$ cat src/rtl/uart_rx_cfg_if.sv
// Stream-side bundle of the configurable UART receiver: one received word
// plus its per-frame flags, and the consumer's ready.
interface uart_rx_cfg_if #(
  parameter int DATA_BITS = 8
);
  logic [DATA_BITS-1:0] m_data;
  logic                 m_valid;
  logic                 m_ready;
  logic                 frame_err;
  logic                 parity_err;
  logic                 break_det;
  logic                 overrun;

  modport master (
    output m_data, m_valid, frame_err, parity_err, break_det, overrun,
    input  m_ready
  );

  modport slave (
    input  m_data, m_valid, frame_err, parity_err, break_det, overrun,
    output m_ready
  );
endinterface

$ cat src/rtl/uart_rx_cfg.sv
// Configurable oversampling UART receiver with majority-vote bit decisions,
// break detection and a single-entry output register that reports overruns.
module uart_rx_cfg #(
  parameter int CLOCK_RATE = 100000000,
  parameter int BAUD_RATE  = 115200,
  parameter int OVR        = 16,
  parameter int DATA_BITS  = 8,
  parameter int PARITY     = 0,
  parameter int STOP_BITS  = 1
) (
  input  logic           clk,
  input  logic           rst_n,
  input  logic           rx,
  uart_rx_cfg_if.master  m_if
);

  localparam int DIV   = CLOCK_RATE / (BAUD_RATE * OVR);
  localparam int DIV_W = (DIV > 1) ? $clog2(DIV) : 1;
  localparam int SC_W  = $clog2(OVR);
  localparam int BC_W  = $clog2(DATA_BITS + 1);

  localparam logic [DIV_W-1:0] DIV_LAST  = DIV_W'(DIV - 1);
  localparam logic [SC_W-1:0]  SMP_A     = SC_W'(OVR / 2 - 1);
  localparam logic [SC_W-1:0]  SMP_B     = SC_W'(OVR / 2);
  localparam logic [SC_W-1:0]  SMP_DEC   = SC_W'(OVR / 2 + 1);
  localparam logic [SC_W-1:0]  SMP_LAST  = SC_W'(OVR - 1);
  localparam logic [BC_W-1:0]  DATA_LAST = BC_W'(DATA_BITS - 1);
  localparam logic [BC_W-1:0]  STOP_LAST = BC_W'(STOP_BITS - 1);

  typedef enum logic [2:0] {
    S_IDLE, S_START, S_DATA, S_PARITY, S_STOP, S_BRK
  } state_t;

  state_t               state_q, state_d;
  logic                 rxMeta_q, rxs_q;
  logic [DIV_W-1:0]     divCnt_q, divCnt_d;
  logic [SC_W-1:0]      sampCnt_q, sampCnt_d;
  logic [BC_W-1:0]      bitCnt_q, bitCnt_d;
  logic [1:0]           smp_q, smp_d;
  logic [DATA_BITS-1:0] shift_q, shift_d;
  logic                 parErr_q, parErr_d;
  logic                 frameErr_q, frameErr_d;
  logic                 brk_q, brk_d;
  logic                 allZero_q, allZero_d;
  logic [DATA_BITS-1:0] outData_q, outData_d;
  logic                 outValid_q, outValid_d;
  logic                 outFe_q, outFe_d;
  logic                 outPe_q, outPe_d;
  logic                 outBrk_q, outBrk_d;
  logic                 overrun_q, overrun_d;

  logic tick, decide, wrap, maj;
  logic done, doneFe, doneBrk;

  assign tick   = (divCnt_q == DIV_LAST);
  assign decide = tick && (sampCnt_q == SMP_DEC);
  assign wrap   = tick && (sampCnt_q == SMP_LAST);
  // Third vote is the live synchronised line at the decision tick.
  assign maj    = (smp_q[0] & smp_q[1]) | (smp_q[0] & rxs_q) | (smp_q[1] & rxs_q);

  always_ff @(posedge clk) begin
    if (!rst_n) begin
      state_q    <= S_IDLE;
      rxMeta_q   <= 1'b1;
      rxs_q      <= 1'b1;
      divCnt_q   <= '0;
      sampCnt_q  <= '0;
      bitCnt_q   <= '0;
      smp_q      <= '0;
      shift_q    <= '0;
      parErr_q   <= 1'b0;
      frameErr_q <= 1'b0;
      brk_q      <= 1'b0;
      allZero_q  <= 1'b0;
      outData_q  <= '0;
      outValid_q <= 1'b0;
      outFe_q    <= 1'b0;
      outPe_q    <= 1'b0;
      outBrk_q   <= 1'b0;
      overrun_q  <= 1'b0;
    end else begin
      state_q    <= state_d;
      rxMeta_q   <= rx;
      rxs_q      <= rxMeta_q;
      divCnt_q   <= divCnt_d;
      sampCnt_q  <= sampCnt_d;
      bitCnt_q   <= bitCnt_d;
      smp_q      <= smp_d;
      shift_q    <= shift_d;
      parErr_q   <= parErr_d;
      frameErr_q <= frameErr_d;
      brk_q      <= brk_d;
      allZero_q  <= allZero_d;
      outData_q  <= outData_d;
      outValid_q <= outValid_d;
      outFe_q    <= outFe_d;
      outPe_q    <= outPe_d;
      outBrk_q   <= outBrk_d;
      overrun_q  <= overrun_d;
    end
  end

  always_comb begin
    state_d    = state_q;
    divCnt_d   = tick ? '0 : divCnt_q + DIV_W'(1);
    sampCnt_d  = tick ? sampCnt_q + SC_W'(1) : sampCnt_q;
    bitCnt_d   = bitCnt_q;
    smp_d      = smp_q;
    shift_d    = shift_q;
    parErr_d   = parErr_q;
    frameErr_d = frameErr_q;
    brk_d      = brk_q;
    allZero_d  = allZero_q;
    done       = 1'b0;
    doneFe     = 1'b0;
    doneBrk    = 1'b0;

    if (tick && sampCnt_q == SMP_A) smp_d[0] = rxs_q;
    if (tick && sampCnt_q == SMP_B) smp_d[1] = rxs_q;

    case (state_q)
      S_IDLE: begin
        if (tick && !rxs_q) begin
          sampCnt_d  = '0;
          bitCnt_d   = '0;
          parErr_d   = 1'b0;
          frameErr_d = 1'b0;
          brk_d      = 1'b0;
          allZero_d  = 1'b1;
          state_d    = S_START;
        end
      end
      S_START: begin
        if (decide && maj)  state_d = S_IDLE;
        else if (wrap)      state_d = S_DATA;
      end
      S_DATA: begin
        if (decide) begin
          shift_d = {maj, shift_q[DATA_BITS-1:1]};
          if (maj) allZero_d = 1'b0;
        end
        if (wrap) begin
          if (bitCnt_q == DATA_LAST) begin
            bitCnt_d = '0;
            state_d  = (PARITY != 0) ? S_PARITY : S_STOP;
          end else begin
            bitCnt_d = bitCnt_q + BC_W'(1);
          end
        end
      end
      S_PARITY: begin
        if (decide) begin
          parErr_d = (PARITY == 2) ? ~(^shift_q ^ maj) : (^shift_q ^ maj);
          if (maj) allZero_d = 1'b0;
        end
        if (wrap) state_d = S_STOP;
      end
      S_STOP: begin
        // Completion is at the last stop decision so a back-to-back start bit is caught.
        if (decide) begin
          if (!maj) frameErr_d = 1'b1;
          if (bitCnt_q == '0) brk_d = allZero_q & ~maj;
          if (bitCnt_q == STOP_LAST) begin
            done    = 1'b1;
            doneFe  = frameErr_q | ~maj;
            doneBrk = (bitCnt_q == '0) ? (allZero_q & ~maj) : brk_q;
            state_d = doneBrk ? S_BRK : S_IDLE;
          end
        end else if (wrap) begin
          bitCnt_d = bitCnt_q + BC_W'(1);
        end
      end
      S_BRK: begin
        if (tick && rxs_q) state_d = S_IDLE;
      end
      default: state_d = S_IDLE;
    endcase
  end

  always_comb begin
    outData_d  = outData_q;
    outValid_d = outValid_q;
    outFe_d    = outFe_q;
    outPe_d    = outPe_q;
    outBrk_d   = outBrk_q;
    overrun_d  = 1'b0;

    if (done) begin
      if (!outValid_q || m_if.m_ready) begin
        outData_d  = doneBrk ? '0 : shift_q;
        outFe_d    = doneFe;
        outPe_d    = parErr_q;
        outBrk_d   = doneBrk;
        outValid_d = 1'b1;
      end else begin
        overrun_d  = 1'b1;
      end
    end else if (outValid_q && m_if.m_ready) begin
      outValid_d = 1'b0;
    end
  end

  assign m_if.m_data     = outData_q;
  assign m_if.m_valid    = outValid_q;
  assign m_if.frame_err  = outFe_q;
  assign m_if.parity_err = outPe_q;
  assign m_if.break_det  = outBrk_q;
  assign m_if.overrun    = overrun_q;

endmodule

$ cat src/flat_wrapper.sv
// flat-port wrapper written by rule: the top's interface ports become plain ports
module uart_rx_cfg_flat 
#(
  parameter int CLOCK_RATE = 100000000,
  parameter int BAUD_RATE  = 115200,
  parameter int OVR        = 16,
  parameter int DATA_BITS  = 8,
  parameter int PARITY     = 0,
  parameter int STOP_BITS  = 1
)
  (clk, rst_n, rx, m_if_m_data, m_if_m_valid, m_if_frame_err, m_if_parity_err, m_if_break_det, m_if_overrun, m_if_m_ready);
  uart_rx_cfg_if #(.DATA_BITS(DATA_BITS)) m_if_i ();
  input  logic clk;
  input  logic rst_n;
  input  logic rx;
  output wire logic [$bits(m_if_i.m_data)-1:0] m_if_m_data;
  output wire logic [$bits(m_if_i.m_valid)-1:0] m_if_m_valid;
  output wire logic [$bits(m_if_i.frame_err)-1:0] m_if_frame_err;
  output wire logic [$bits(m_if_i.parity_err)-1:0] m_if_parity_err;
  output wire logic [$bits(m_if_i.break_det)-1:0] m_if_break_det;
  output wire logic [$bits(m_if_i.overrun)-1:0] m_if_overrun;
  input wire logic [$bits(m_if_i.m_ready)-1:0] m_if_m_ready;
  assign m_if_m_data = m_if_i.m_data;
  assign m_if_m_valid = m_if_i.m_valid;
  assign m_if_frame_err = m_if_i.frame_err;
  assign m_if_parity_err = m_if_i.parity_err;
  assign m_if_break_det = m_if_i.break_det;
  assign m_if_overrun = m_if_i.overrun;
  assign m_if_i.m_ready = m_if_m_ready;
  uart_rx_cfg #(.CLOCK_RATE(CLOCK_RATE), .BAUD_RATE(BAUD_RATE), .OVR(OVR), .DATA_BITS(DATA_BITS), .PARITY(PARITY), .STOP_BITS(STOP_BITS)) u_core (.clk(clk), .rst_n(rst_n), .rx(rx), .m_if(m_if_i));
endmodule
$ cat config.mk
export PLATFORM = asap7
export DESIGN_NAME = uart_rx_cfg_flat
export DESIGN_NICKNAME = d
export VERILOG_FILES = /design/src/rtl/uart_rx_cfg_if.sv /design/src/rtl/uart_rx_cfg.sv /design/src/flat_wrapper.sv
export SDC_FILE = /design/constraint.sdc
export NUM_CORES = 1
export LEC_CHECK = 0
export BUFFER_PORTS_ARGS = -buffer_cell BUFx2_ASAP7_75t_R
export CORE_MARGIN = 1.5
export CORE_UTILIZATION = 45
export CORNER = BC
export CTS_CLUSTER_DIAMETER = 20
export DETAILED_ROUTE_END_ITERATION = 6
export PLACE_DENSITY_LB_ADDON = 0.15
export SETUP_SLACK_MARGIN = 2.0
export SLEW_MARGIN = 20
export SYNTH_ARGS = -nofsm -noshare
export SYNTH_HDL_FRONTEND = slang
export SYNTH_SLANG_ARGS = --single-unit
$ cat constraint.sdc
# times in ps, capacitances in fF
create_clock -name clk -period 349 [get_ports clk]
set_input_delay 52.35 -clock clk [delete_from_list [all_inputs] [get_ports clk]]
set_output_delay 52.35 -clock clk [all_outputs]
set_load 0.5 [all_outputs]
Word-level counts from Yosys, hierarchy flattened
Index checks and enable logic that the tools add are counted.
{"block": "classes", "addsub": 3, "n_eq_ne": 26, "mux": 47, "n_bitwise": 10, "reduce_logical": 31}
{"op": "$mux 4", "count": 8}
{"op": "$mux 3", "count": 10}
{"op": "$mux 1", "count": 22}
{"op": "$ne 2x1->1 const B", "count": 11}
{"op": "$pmux 3 s6", "count": 1}
{"op": "$eq 4x4->1 const B", "count": 3}
{"op": "$pmux 4 s3", "count": 1}
{"op": "$add 4x1->4 const B", "count": 2}
{"op": "$eq 4x3->1 const B", "count": 2}
{"op": "$logic_and 1x1->1", "count": 8}
{"op": "$mux 8", "count": 1}
{"op": "$pmux 1 s2", "count": 4}
{"op": "$reduce_and 2->1", "count": 4}
{"op": "$reduce_and 4->1", "count": 2}
{"op": "$reduce_and 8->1", "count": 1}
{"op": "$reduce_bool 2->1", "count": 4}
{"op": "$reduce_xor 8->1", "count": 1}
{"op": "$add 6x1->6 const B", "count": 1}
{"op": "$eq 3x2->1 const B", "count": 2}
{"op": "$eq 3x3->1 const B", "count": 2}
{"op": "$eq 6x6->1 const B", "count": 1}
{"op": "$ne 2x2->1 const B", "count": 3}
{"op": "$reduce_and 3->1", "count": 2}
{"op": "$reduce_and 5->1", "count": 1}
{"op": "other kinds (12)", "count": 20}
{"block": "word_totals", "register_bits": 46, "in_bits": 4, "word_cells": 136}

Logic depth before layout (Yosys ltp)
Gate-level depths: netlist (run 1).
{"block": "logic_depth", "ltp_word": 10, "ltp_mapped": 8}

Least setup slack after synthesis (run 1)
OpenSTA, ideal clock, no wires.
{"block": "synth_path", "kind": "flip-flop to flip-flop", "start": "register u_core.divCnt_q[0]", "end": "register u_core.outData_q[1], in the netlist u_core.m_if.m_data[1]", "t_arrival_ps": 203.4, "required_ps": 333.9, "path_slack_ps": 130.6, "stages_incl_launch_ff": 8, "synth_period_minus_slack_ps": 218.4, "path_cell_list": "DFFHQNx1 NOR2x1 AND5x2 AND3x1 AND4x1 BUFx2 AND3x1 OA21x2"}
{"block": "synth_between", "elab_chain_len": 5, "elab_cells_between_ends": 8, "cone_classes": "eq/ne (1); mux (5); reduce/logical (2)"}
{"element": "start: declaration", "line": "uart_rx_cfg.sv:36", "text": "logic [DIV_W-1:0] divCnt_q, divCnt_d;"}
{"element": "start signal: assignment", "line": "uart_rx_cfg.sv:85", "text": "divCnt_q <= divCnt_d;"}
{"element": "$eq 6x6->1 (*)", "line": "uart_rx_cfg.sv:55", "text": "assign tick = (divCnt_q == DIV_LAST);"}
{"element": "$logic_and 1x1->1 (*)", "line": "uart_rx_cfg.sv:56", "text": "assign decide = tick && (sampCnt_q == SMP_DEC);"}
{"element": "$mux 1", "line": "uart_rx_cfg.sv:160", "text": "if (decide) begin"}
{"element": "$mux 1", "line": "uart_rx_cfg.sv:121", "text": "case (state_q)"}
{"element": "$mux 8 / $reduce_and 2->1 (equally long branches)"}
{"element": "end signal: assignment", "line": "uart_rx_cfg.sv:94", "text": "outData_q <= outData_d;"}
{"element": "end: declaration", "line": "uart_rx_cfg.sv:45", "text": "logic [DATA_BITS-1:0] outData_q, outData_d;"}
Mark *: on every way between the ends. The rest lies on a longest branch, timed or not.
A chain may end at the register's enable or synchronous reset.

Worst setup path after layout (run 1)
Same ends and word-level chain as after synthesis.

==> results of run 1 <==
-- metrics by stage --
stage	util [%]	instance area, µm²	hold WS (ps)	total power (µW)	setup WS (ps)
after floorplan	-	35.5	28.9	314	131
after global placement	49.2	37.6	29.0	319	76.9
after detailed placement	49.2	37.6	29.7	318	73.3
after CTS	50.7	38.8	21.3	464	74.0
after global routing	50.7	38.8	19.6	474	65.0
final	50.7	38.8	21.6	462	73.2
-- worst paths after layout --
| kind | startpoint | to | slack [ps] | cells past startpoint |
|---|---|---|---|---|
| hold reg to reg | u_core.rxMeta_q$_SDFF_PN1_ | u_core.rxs_q$_SDFF_PN1_ | 31 | 1 |
| setup reg to reg | u_core.divCnt_q[0]$_SDFF_PP0_ | u_core.m_if.m_data[1]$_SDFFE_PN0P_ | 73 | 7 |
| setup / recovery | u_core.divCnt_q[0]$_SDFF_PP0_ | u_core.m_if.m_data[1]$_SDFFE_PN0P_ | 73 | 7 |
| hold / removal | rx | u_core.rxMeta_q$_SDFF_PN1_ | 22 | 2 |
-- where the power goes --
group | total, µW | internal [µW] | switching (µW)
Combinational | 91.9 | 39.8 | 52.1
Sequential | 219 | 206 | 13.2
Clock | 151 | 84.1 | 67.2
Total | 462 | 330 | 132
-- metal layers --
metal	share of wire, %	vias to the layer above	wire (µm)	GRT usage (%)
M1	-	981	-	-
M2	46	1202	258	12.4
M4	7.8	10	44	1.67
M6	0	0	0	0
M3	44	83	249	9.38
M5	1.6	0	9	1.16
M7	0	-	0	0
-- layout make-up --
| type | instances | share of cell area [%] |
|---|---|---|
| Clock buffer | 8 | 2.97 |
| Inverter | 46 | 5.34 |
| Multi-Input combinational cell | 178 | 49.1 |
| Sequential cell | 46 | 34.6 |
| Tap cell | 64 | 4.81 |
| Timing Repair Buffer | 17 | 3.23 |
-- registers in the layout (all words and copies together) (netlist names), 2 cells and up --
name and cells:
u_core.m_if.m_data 8, u_core.shift_q 8, u_core.divCnt_q 6, u_core.bitCnt_q 4, u_core.sampCnt_q 4, u_core.state_q 3, u_core.smp_q 2
-- cells in the mapped netlist, types with 4 or more instances --
cell      number
AND5x1         4
AND4x1         8
MAJx2          4
NOR2x1        14
AO21x1        13
AND3x1        23
XNOR2x2       10
BUFx2          9
NAND2x1       14
OAI21x1        4
OR4x1          4
DFFHQNx1      46
OA21x2        18
OR2x2          5
INVx1         44
OA211x2       16
AND2x2        14
OR3x1          9
-- worst reg2reg max path, stage by stage (launching register included) --
cell and delay (ps):
DFFHQNx1 56, NOR2x1 13, AND5x2 35, AND3x1 44, AND4x1 69, BUFx3 33
NOR2x1 9, OA21x2 17
-- cells by family after synthesis --
logic type      count (synthesis)
flops                          46
buf+inv                        58
fa+ha+maj                       4
compound gates                 59
xor+xnor                       12
simple gates                  103
==> results_dict.tcl, run 1 <==
set metrics [dict create \
    max_freq_mhz 3630 \
    grt_max_degree 37 \
    relSlewSlack_pct 66.7 \
    num_vias 2276 \
    synth_comb_area_leader "simple AND/OR/NAND/NOR gates" \
    io-pin-count 17 \
    synth-adder-area-share_pct 1.48 \
    rows 32 \
    worstPathRequired_ps 391 \
    start_util_pct 46.4 \
    synth_area_leaders "DFFHQNx1 38%, AND3x1 5.7%, INVx1 5.4%" \
    die_height_um 11.9 \
    synth_flop_cell "DFFHQNx1" \
    path_delay_family "simple AND/OR/NAND/NOR gates" \
    setup_viol 0 \
    setup_tns_ps 0 \
    cts_resized 0 \
    synth_top_area_share_pct 37.8 \
    synthSimpleGateAreaFrac_pct 27.7 \
    numCtsBuffers 5 \
    initialDrtViolationCount 68 \
    rsz0062_at_grt "false" \
    final_common_cell "DFFHQNx1" \
    synthDistinctLibCells 32 \
    multi_input_area_um2 19.0 \
    outcome "finished, final reports clean" \
    async_flop_share_pct 0 \
    wl_um 562 \
    grt_pass1_vias 2052 \
    drt_first_pass_iters 3 \
    cp.arrival_ps 318 \
    drv_cap 0 \
    period_share_pct 79.0 \
    worst_pin_slew_ps 107 \
    clock-skew-final_ps 3.99 \
    fillCellCount 425 \
    cp-end-kind "flip-flop" \
    path_clk_slew_ps 32 \
    htreeDepth 2 \
    path_class "reg2reg" \
    syn_area_um2 35.5 \
    p_leak_uw 0.0258 \
    min_period_ps 276 \
    dieArea_um2 141 \
    syn_nets 286 \
    synth-xor-area-share_pct 5.42 \
    yosys_warnings 1 \
    hold_viol 0 \
    power_density_nw_per_um2 11900 \
    cts_setup_buffers 0 \
    path_max_fanout 18 \
    hold_path.class "in2reg" \
    port_buffers 16 \
    worstSetupStartpointType "flip-flop" \
    cts-root-buf "BUFx2" \
    clk_latency_ps 41 \
    drc 0 \
    wl_per_cell_um 1.57 \
    synth_area_leader_cell "DFFHQNx1" \
    vdd_ir_drop_max_mv 3.56 \
    grt_util_all_layers_pct 5.04 \
    final_nets 298 \
    place.gp.congestion 0.530 \
    critPathMaxStageDelay_ps 67 \
    worstPathCellList "NOR2x1 -> AND5x2 -> AND3x1 -> AND4x1 -> BUFx3 -> NOR2x1 -> OA21x2" \
    synth.avg_cell_area_um2 0.126 \
    antenna_cells 0 \
    critPathSlowestCell "AND4x1" \
    layout-drive-gt1-share_pct 35.3 \
    cp_num_buf_inv 1 \
    cts_buffer_depth 2 \
    crit_path_frequent_cell "NOR2x1" \
    synth-compound-area-share_pct 19.0 \
    hold_buffers 0 \
    cts.sinks 46 \
    dp_cells 351 \
    ff_latch_area_um2 13.4 \
    fp.coreArea_um2 76.5 \
    ys_seq_elements 46 \
    vias_per_cell 6.34 \
    area_growth_syn_to_layout_pct 9.28 \
    slew_viol_final 0 \
    synth_cells 282 \
    ys_seq_area_share_pct 37.8 \
    grt.overflow.total 0 \
    die_width_um 11.9 \
    ant_nets 0 \
    grt_pass1_wl_um 931 \
    hpwl_um 416 \
    final_cell_mix "46 x DFFHQNx1, 44 x INVx1, 23 x AND3x1" \
    final_cells 359 \
    tritoncts "done" \
]
Note: power is estimated with default switching activity, not from simulation.
==> run 2: changes to the inputs <==
Settings changed: ABC_AREA set to 1.
Clock period 349 ps to 235 ps, I/O delays scaled along.
==> run 2 against run 1 <==
Effect of this change:
- clock skew is 0.27 ps higher
- global-route usage is 0.16 points lower
- sequential power is 41% higher
- via count is 0.40% higher
- critical endpoint is now u_core.m_if.m_data[7]$_SDFFE_PN0P_
- largest power group unchanged
==> results_dict.tcl, run 2 <==
set metrics [dict create \
    clk_latency_ps 42 \
    vias_per_cell 5.80 \
    worstPathRequired_ps 265 \
    power_density_nw_per_um2 14200 \
    grt_pass1_wl_um 958 \
    hold_viol 0 \
    path_clk_slew_ps 32 \
    syn_nets 305 \
    min_period_ps 214 \
    p_leak_uw 0.0272 \
    cp.arrival_ps 244 \
    place.gp.congestion 0.529 \
    intPower_uw 401 \
    synth_flop_cell "DFFHQNx1" \
    cts-root-buf "BUFx2" \
    synth_area_leader_cell "DFFHQNx1" \
    final_cells 394 \
    synth_top_area_share_pct 36.2 \
    drc 0 \
    wl_per_cell_um 1.41 \
    fillCellCount 436 \
    synthDistinctLibCells 27 \
    final_cell_area_um2 41.1 \
    cts_buffer_depth 2 \
    initialDrtViolationCount 51 \
    final_cell_mix "55 x INVx1, 46 x DFFHQNx1, 32 x OA21x2" \
    vdd_ir_drop_max_mv 3.01 \
    final_nets 331 \
    path_max_fanout 19 \
    path_class "reg2reg" \
    fin_ws_ps 20.8 \
    die_width_um 12.1 \
    cts.sinks 46 \
    synth_area_leaders "DFFHQNx1 36%, OA21x2 8.8%, NOR2x1 7.1%" \
    num_vias 2285 \
    p_clk_share_pct 28.8 \
    numCtsBuffers 5 \
    async_flop_share_pct 0 \
    dp_cells 386 \
    switching_share_pct 31.4 \
    drt_first_pass_iters 4 \
    synth_cells 301 \
    period_share_pct 91.2 \
    cts_resized 0 \
    synth.most_common_cell "INVx1" \
    clock-skew-final_ps 4.26 \
    grt_pass1_vias 2243 \
    wl_um 557 \
    ys_seq_elements 46 \
    cp-end-kind "flip-flop" \
    layout-drive-gt1-share_pct 30.2 \
    yosys_warnings 1 \
    dpl-instance-area_um2 40.3 \
    dieArea_um2 146 \
    slew_viol_final 0 \
    setup_viol 0 \
    worstSetupStartpointType "flip-flop" \
    area_growth_syn_to_layout_pct 10.8 \
    hold_buffers 0 \
    grt_max_degree 25 \
    p_switching_uw 184 \
    pwr-share-seq_pct 52.7 \
    hold_path.class "in2reg" \
    ys_seq_area_share_pct 36.2 \
    io-pin-count 17 \
    start_util_pct 46.1 \
    tritoncts "done" \
    cts_setup_buffers 0 \
    synth_common_cells "55 x INVx1, 46 x DFFHQNx1, 32 x OA21x2" \
    max_freq_mhz 4670 \
    htreeDepth 2 \
    relSlewSlack_pct 71.2 \
    drv_cap 0 \
    worst_pin_slew_ps 92.1 \
    die_height_um 12.1 \
    hpwl_um 435 \
    grt_util_all_layers_pct 4.88 \
    setup_tns_ps 0 \
    rows 33 \
    comb_power_share_pct 18.5 \
    fp.coreArea_um2 80.4 \
    antenna_cells 0 \
    grt.overflow.total 0 \
    ant_nets 0 \
    outcome "finished, final reports clean" \
    final_common_cell "INVx1" \
    total_power_uw 585 \
    syn_area_um2 37.1 \
    rsz0062_at_grt "false" \
    port_buffers 16 \
    dp_slack_ps 24.0 \
    synth.avg_cell_area_um2 0.123 \
]
## run 2: cell count changes after synthesis, moves of 10 or more
cell     change
NOR2x1      +16
AOI21x1     +15
OA211x2     -14
OA21x2      +14
INVx1       +11
OAI21x1     +10
## run 2: critical path: stages, from the launching register on
cell and delay (ps):
DFFHQNx1 55, NOR2x2 18, NAND3x2 23, NOR2x2 22
NAND2x2 14, NOR2x2 27, OA21x2 25, AOI211x1 10
## run 2: routing by layer
layer	routed length, µm	track usage, %	vias to the layer above
M4	28	1.56	12
M7	0	0	-
M2	253	11.2	1211
M5	11	1.30	0
M3	264	9.65	55
M1	-	-	1007
M6	0	0	0
## run 2: through the flow
step / hold slack (ps) / utilization (%)
finish: 4.97 / 51.1
global route: 1.73 / 51.1
CTS: 3.66 / 51.1
detailed placement: 29.2 / 50.1
global placement: 29.1 / 50.1
floorplan: 28.9 / -
## run 2: cell type report
cell class / count / area (µm²) / share of cell area, %
clock buffers: 7 / 0.671 / 1.63
clock inverters: 1 / 0.102 / 0.249
inverters: 59 / 2.64 / 6.43
multi-input cells: 190 / 20.4 / 49.6
flip-flops and latches: 46 / 13.4 / 32.7
well taps: 66 / 1.92 / 4.69
repair buffers: 25 / 1.95 / 4.76
## run 2: logic make-up after synthesis
| group | share of synthesized area (%) |
|---|---|
| simple gates | 28.4 |
| fa+ha+maj | 0.354 |
| buf+inv | 8.89 |
| flops | 36.2 |
| compound gates | 21.4 |
| xor+xnor | 4.76 |
## run 2: final timing paths
path,start,endpoint,slack [ps],cells after the start
hold / removal,rx,u_core.rxMeta_q$_SDFF_PN1_,5,2
setup / recovery,u_core.divCnt_q[0]$_SDFF_PP0_,u_core.m_if.m_data[7]$_SDFFE_PN0P_,21,7
setup reg to reg,u_core.divCnt_q[0]$_SDFF_PP0_,u_core.m_if.m_data[7]$_SDFFE_PN0P_,21,7
hold reg to reg,u_core.rxMeta_q$_SDFF_PN1_,u_core.rxs_q$_SDFF_PN1_,31,1
## run 2: power by group through the flow
stage | sequential (µW) | combinational, µW | clock [µW]
after CTS | 308 | 109 | 173
after floorplan | 319 | 97.8 | 0
after global routing | 309 | 114 | 180
final | 308 | 108 | 168
after detailed placement | 320 | 109 | 0
after global placement | 320 | 108 | 0
==> run 3: changes to the inputs <==
Settings changed: CORE_MARGIN 1.5 to 1.
==> run 3 against run 2 <==
Effect of this change:
- global-route usage rose by 1.1 points
- critical path type unchanged
- sequential cell count stayed put
- non-clock buffer count shrank 1
- final cell count fell by 0.25%
- cell area fell by 0.21%
- die area decreased by 16%
- critical path depth unchanged
- largest power group unchanged
- largest cell class unchanged
==> results_dict.tcl, run 3 (synthesized netlist as in run 2, its figures left out) <==
set metrics [dict create \
    outcome "finished, final reports clean" \
    fin_hold_ws_ps 4.74 \
    cts_resized 0 \
    hold_buffers 0 \
    wl_um 566 \
    cts-root-buf "BUFx2" \
    layout-drive-gt1-share_pct 30.0 \
    use_m2_pct 15.4 \
    hold_viol 0 \
    worst_pin_slew_ps 96.4 \
    place.gp.congestion 0.565 \
    numCtsBuffers 5 \
    setup_viol 0 \
    final_common_cell "INVx1" \
    cp-end-kind "flip-flop" \
    drc 0 \
    htreeDepth 2 \
    path_clk_slew_ps 32 \
    slew_viol_final 0 \
    vdd_ir_drop_max_mv 3.24 \
    die_width_um 11.1 \
    clk_latency_ps 42 \
    tritoncts "done" \
    drt_first_pass_iters 2 \
    cts_buffer_depth 2 \
    clock-skew-final_ps 4.01 \
    worstSetupStartpointType "flip-flop" \
    initialDrtViolationCount 57 \
    antenna_cells 0 \
    cp.arrival_ps 250 \
    setup_tns_ps 0 \
    min_period_ps 219 \
    ff_latch_area_um2 13.4 \
    drv_cap 0 \
    rsz0062_at_grt "false" \
    grt_pass1_vias 2199 \
    vias_per_cell 5.84 \
    worstPathRequired_ps 266 \
    wl_per_cell_um 1.44 \
    fp.coreArea_um2 80.4 \
    multi_input_area_um2 20.4 \
    io-pin-count 17 \
    max_freq_mhz 4560 \
    die_height_um 11.1 \
    area_growth_syn_to_layout_pct 10.5 \
    grt_util_all_layers_pct 6.01 \
    cts_setup_buffers 0 \
    start_util_pct 46.1 \
    grt.overflow.total 0 \
    period_share_pct 93.2 \
    grt_pass1_wl_um 974 \
    ant_nets 0 \
    port_buffers 16 \
    final_cell_mix "55 x INVx1, 46 x DFFHQNx1, 32 x OA21x2" \
    power_density_nw_per_um2 14300 \
    hpwl_um 429 \
    final_nets 330 \
    path_max_fanout 19 \
    top_usage_layer "M2" \
    p_leak_uw 0.0270 \
    grtUsagem3_pct 11.0 \
    grt_max_degree 25 \
    path_class "reg2reg" \
    hold_path.class "in2reg" \
    relSlewSlack_pct 69.9 \
    num_vias 2296 \
    dieArea_um2 123 \
    rows 33 \
    fillCellCount 474 \
    cts.sinks 46 \
    grt_use_m4_pct 1.54 \
]
-- run 3: changes by cell type in the layout (fill, tap and decap cells not counted), sizes merged --
cell and change:
BUF -1
-- run 3: layout make-up --
cell class                 count  share of cell area, %
clock buffer                   7                   1.64
timing repair buffer          24                   4.56
clock inverter                 1                  0.249
multi-input combinational    190                   49.7
sequential                    46                   32.7
inverter                      59                   6.44
tap                           66                   4.70
-- run 3: per-stage QoR --
stage | setup slack, ps | utilization (%) | total power [µW] | instances | cell area [µm²]
floorplan | 30.1 | - | 417 | 301 | 37.1
global placement | 23.3 | 50.0 | 428 | 385 | 40.2
detailed placement | 19.9 | 50.0 | 428 | 385 | 40.2
CTS | 17.7 | 51.0 | 589 | 393 | 41.0
global route | 8.82 | 51.0 | 601 | 393 | 41.0
finish | 15.9 | 51.0 | 586 | 393 | 41.0
-- run 3: metal layers --
metal | wire [µm] | up-vias
M6 | 0 | 0
M7 | 0 | -
M1 | - | 1005
M2 | 275 | 1215
M4 | 25 | 11
M3 | 255 | 65
M5 | 10 | 0
-- run 3: worst max-delay path, stage by stage (launching register included) --
cell,delay [ps]
DFFHQNx1,55
NOR2x2,18
NAND3x2,27
NOR2x2,25
NAND2x2,14
NOR2x2,27
OA21x2,24
AOI211x1,10
-- run 3: path summary, 6_finish.rpt --
| path | from | end | slack, ps | cells after the start |
|---|---|---|---|---|
| max reg2reg | u_core.divCnt_q[0]$_SDFF_PP0_ | u_core.m_if.m_data[7]$_SDFFE_PN0P_ | 16 | 7 |
| min reg2reg | u_core.rxMeta_q$_SDFF_PN1_ | u_core.rxs_q$_SDFF_PN1_ | 31 | 1 |
| min | rx | u_core.rxMeta_q$_SDFF_PN1_ | 5 | 2 |
| max | u_core.divCnt_q[0]$_SDFF_PP0_ | u_core.m_if.m_data[7]$_SDFFE_PN0P_ | 16 | 7 |
-- run 3: report_power, final --
group	switching, µW	total (µW)	internal (µW)
Clock	102	170	67.4
Sequential	7.72	309	301
Combinational	74.6	107	32.8
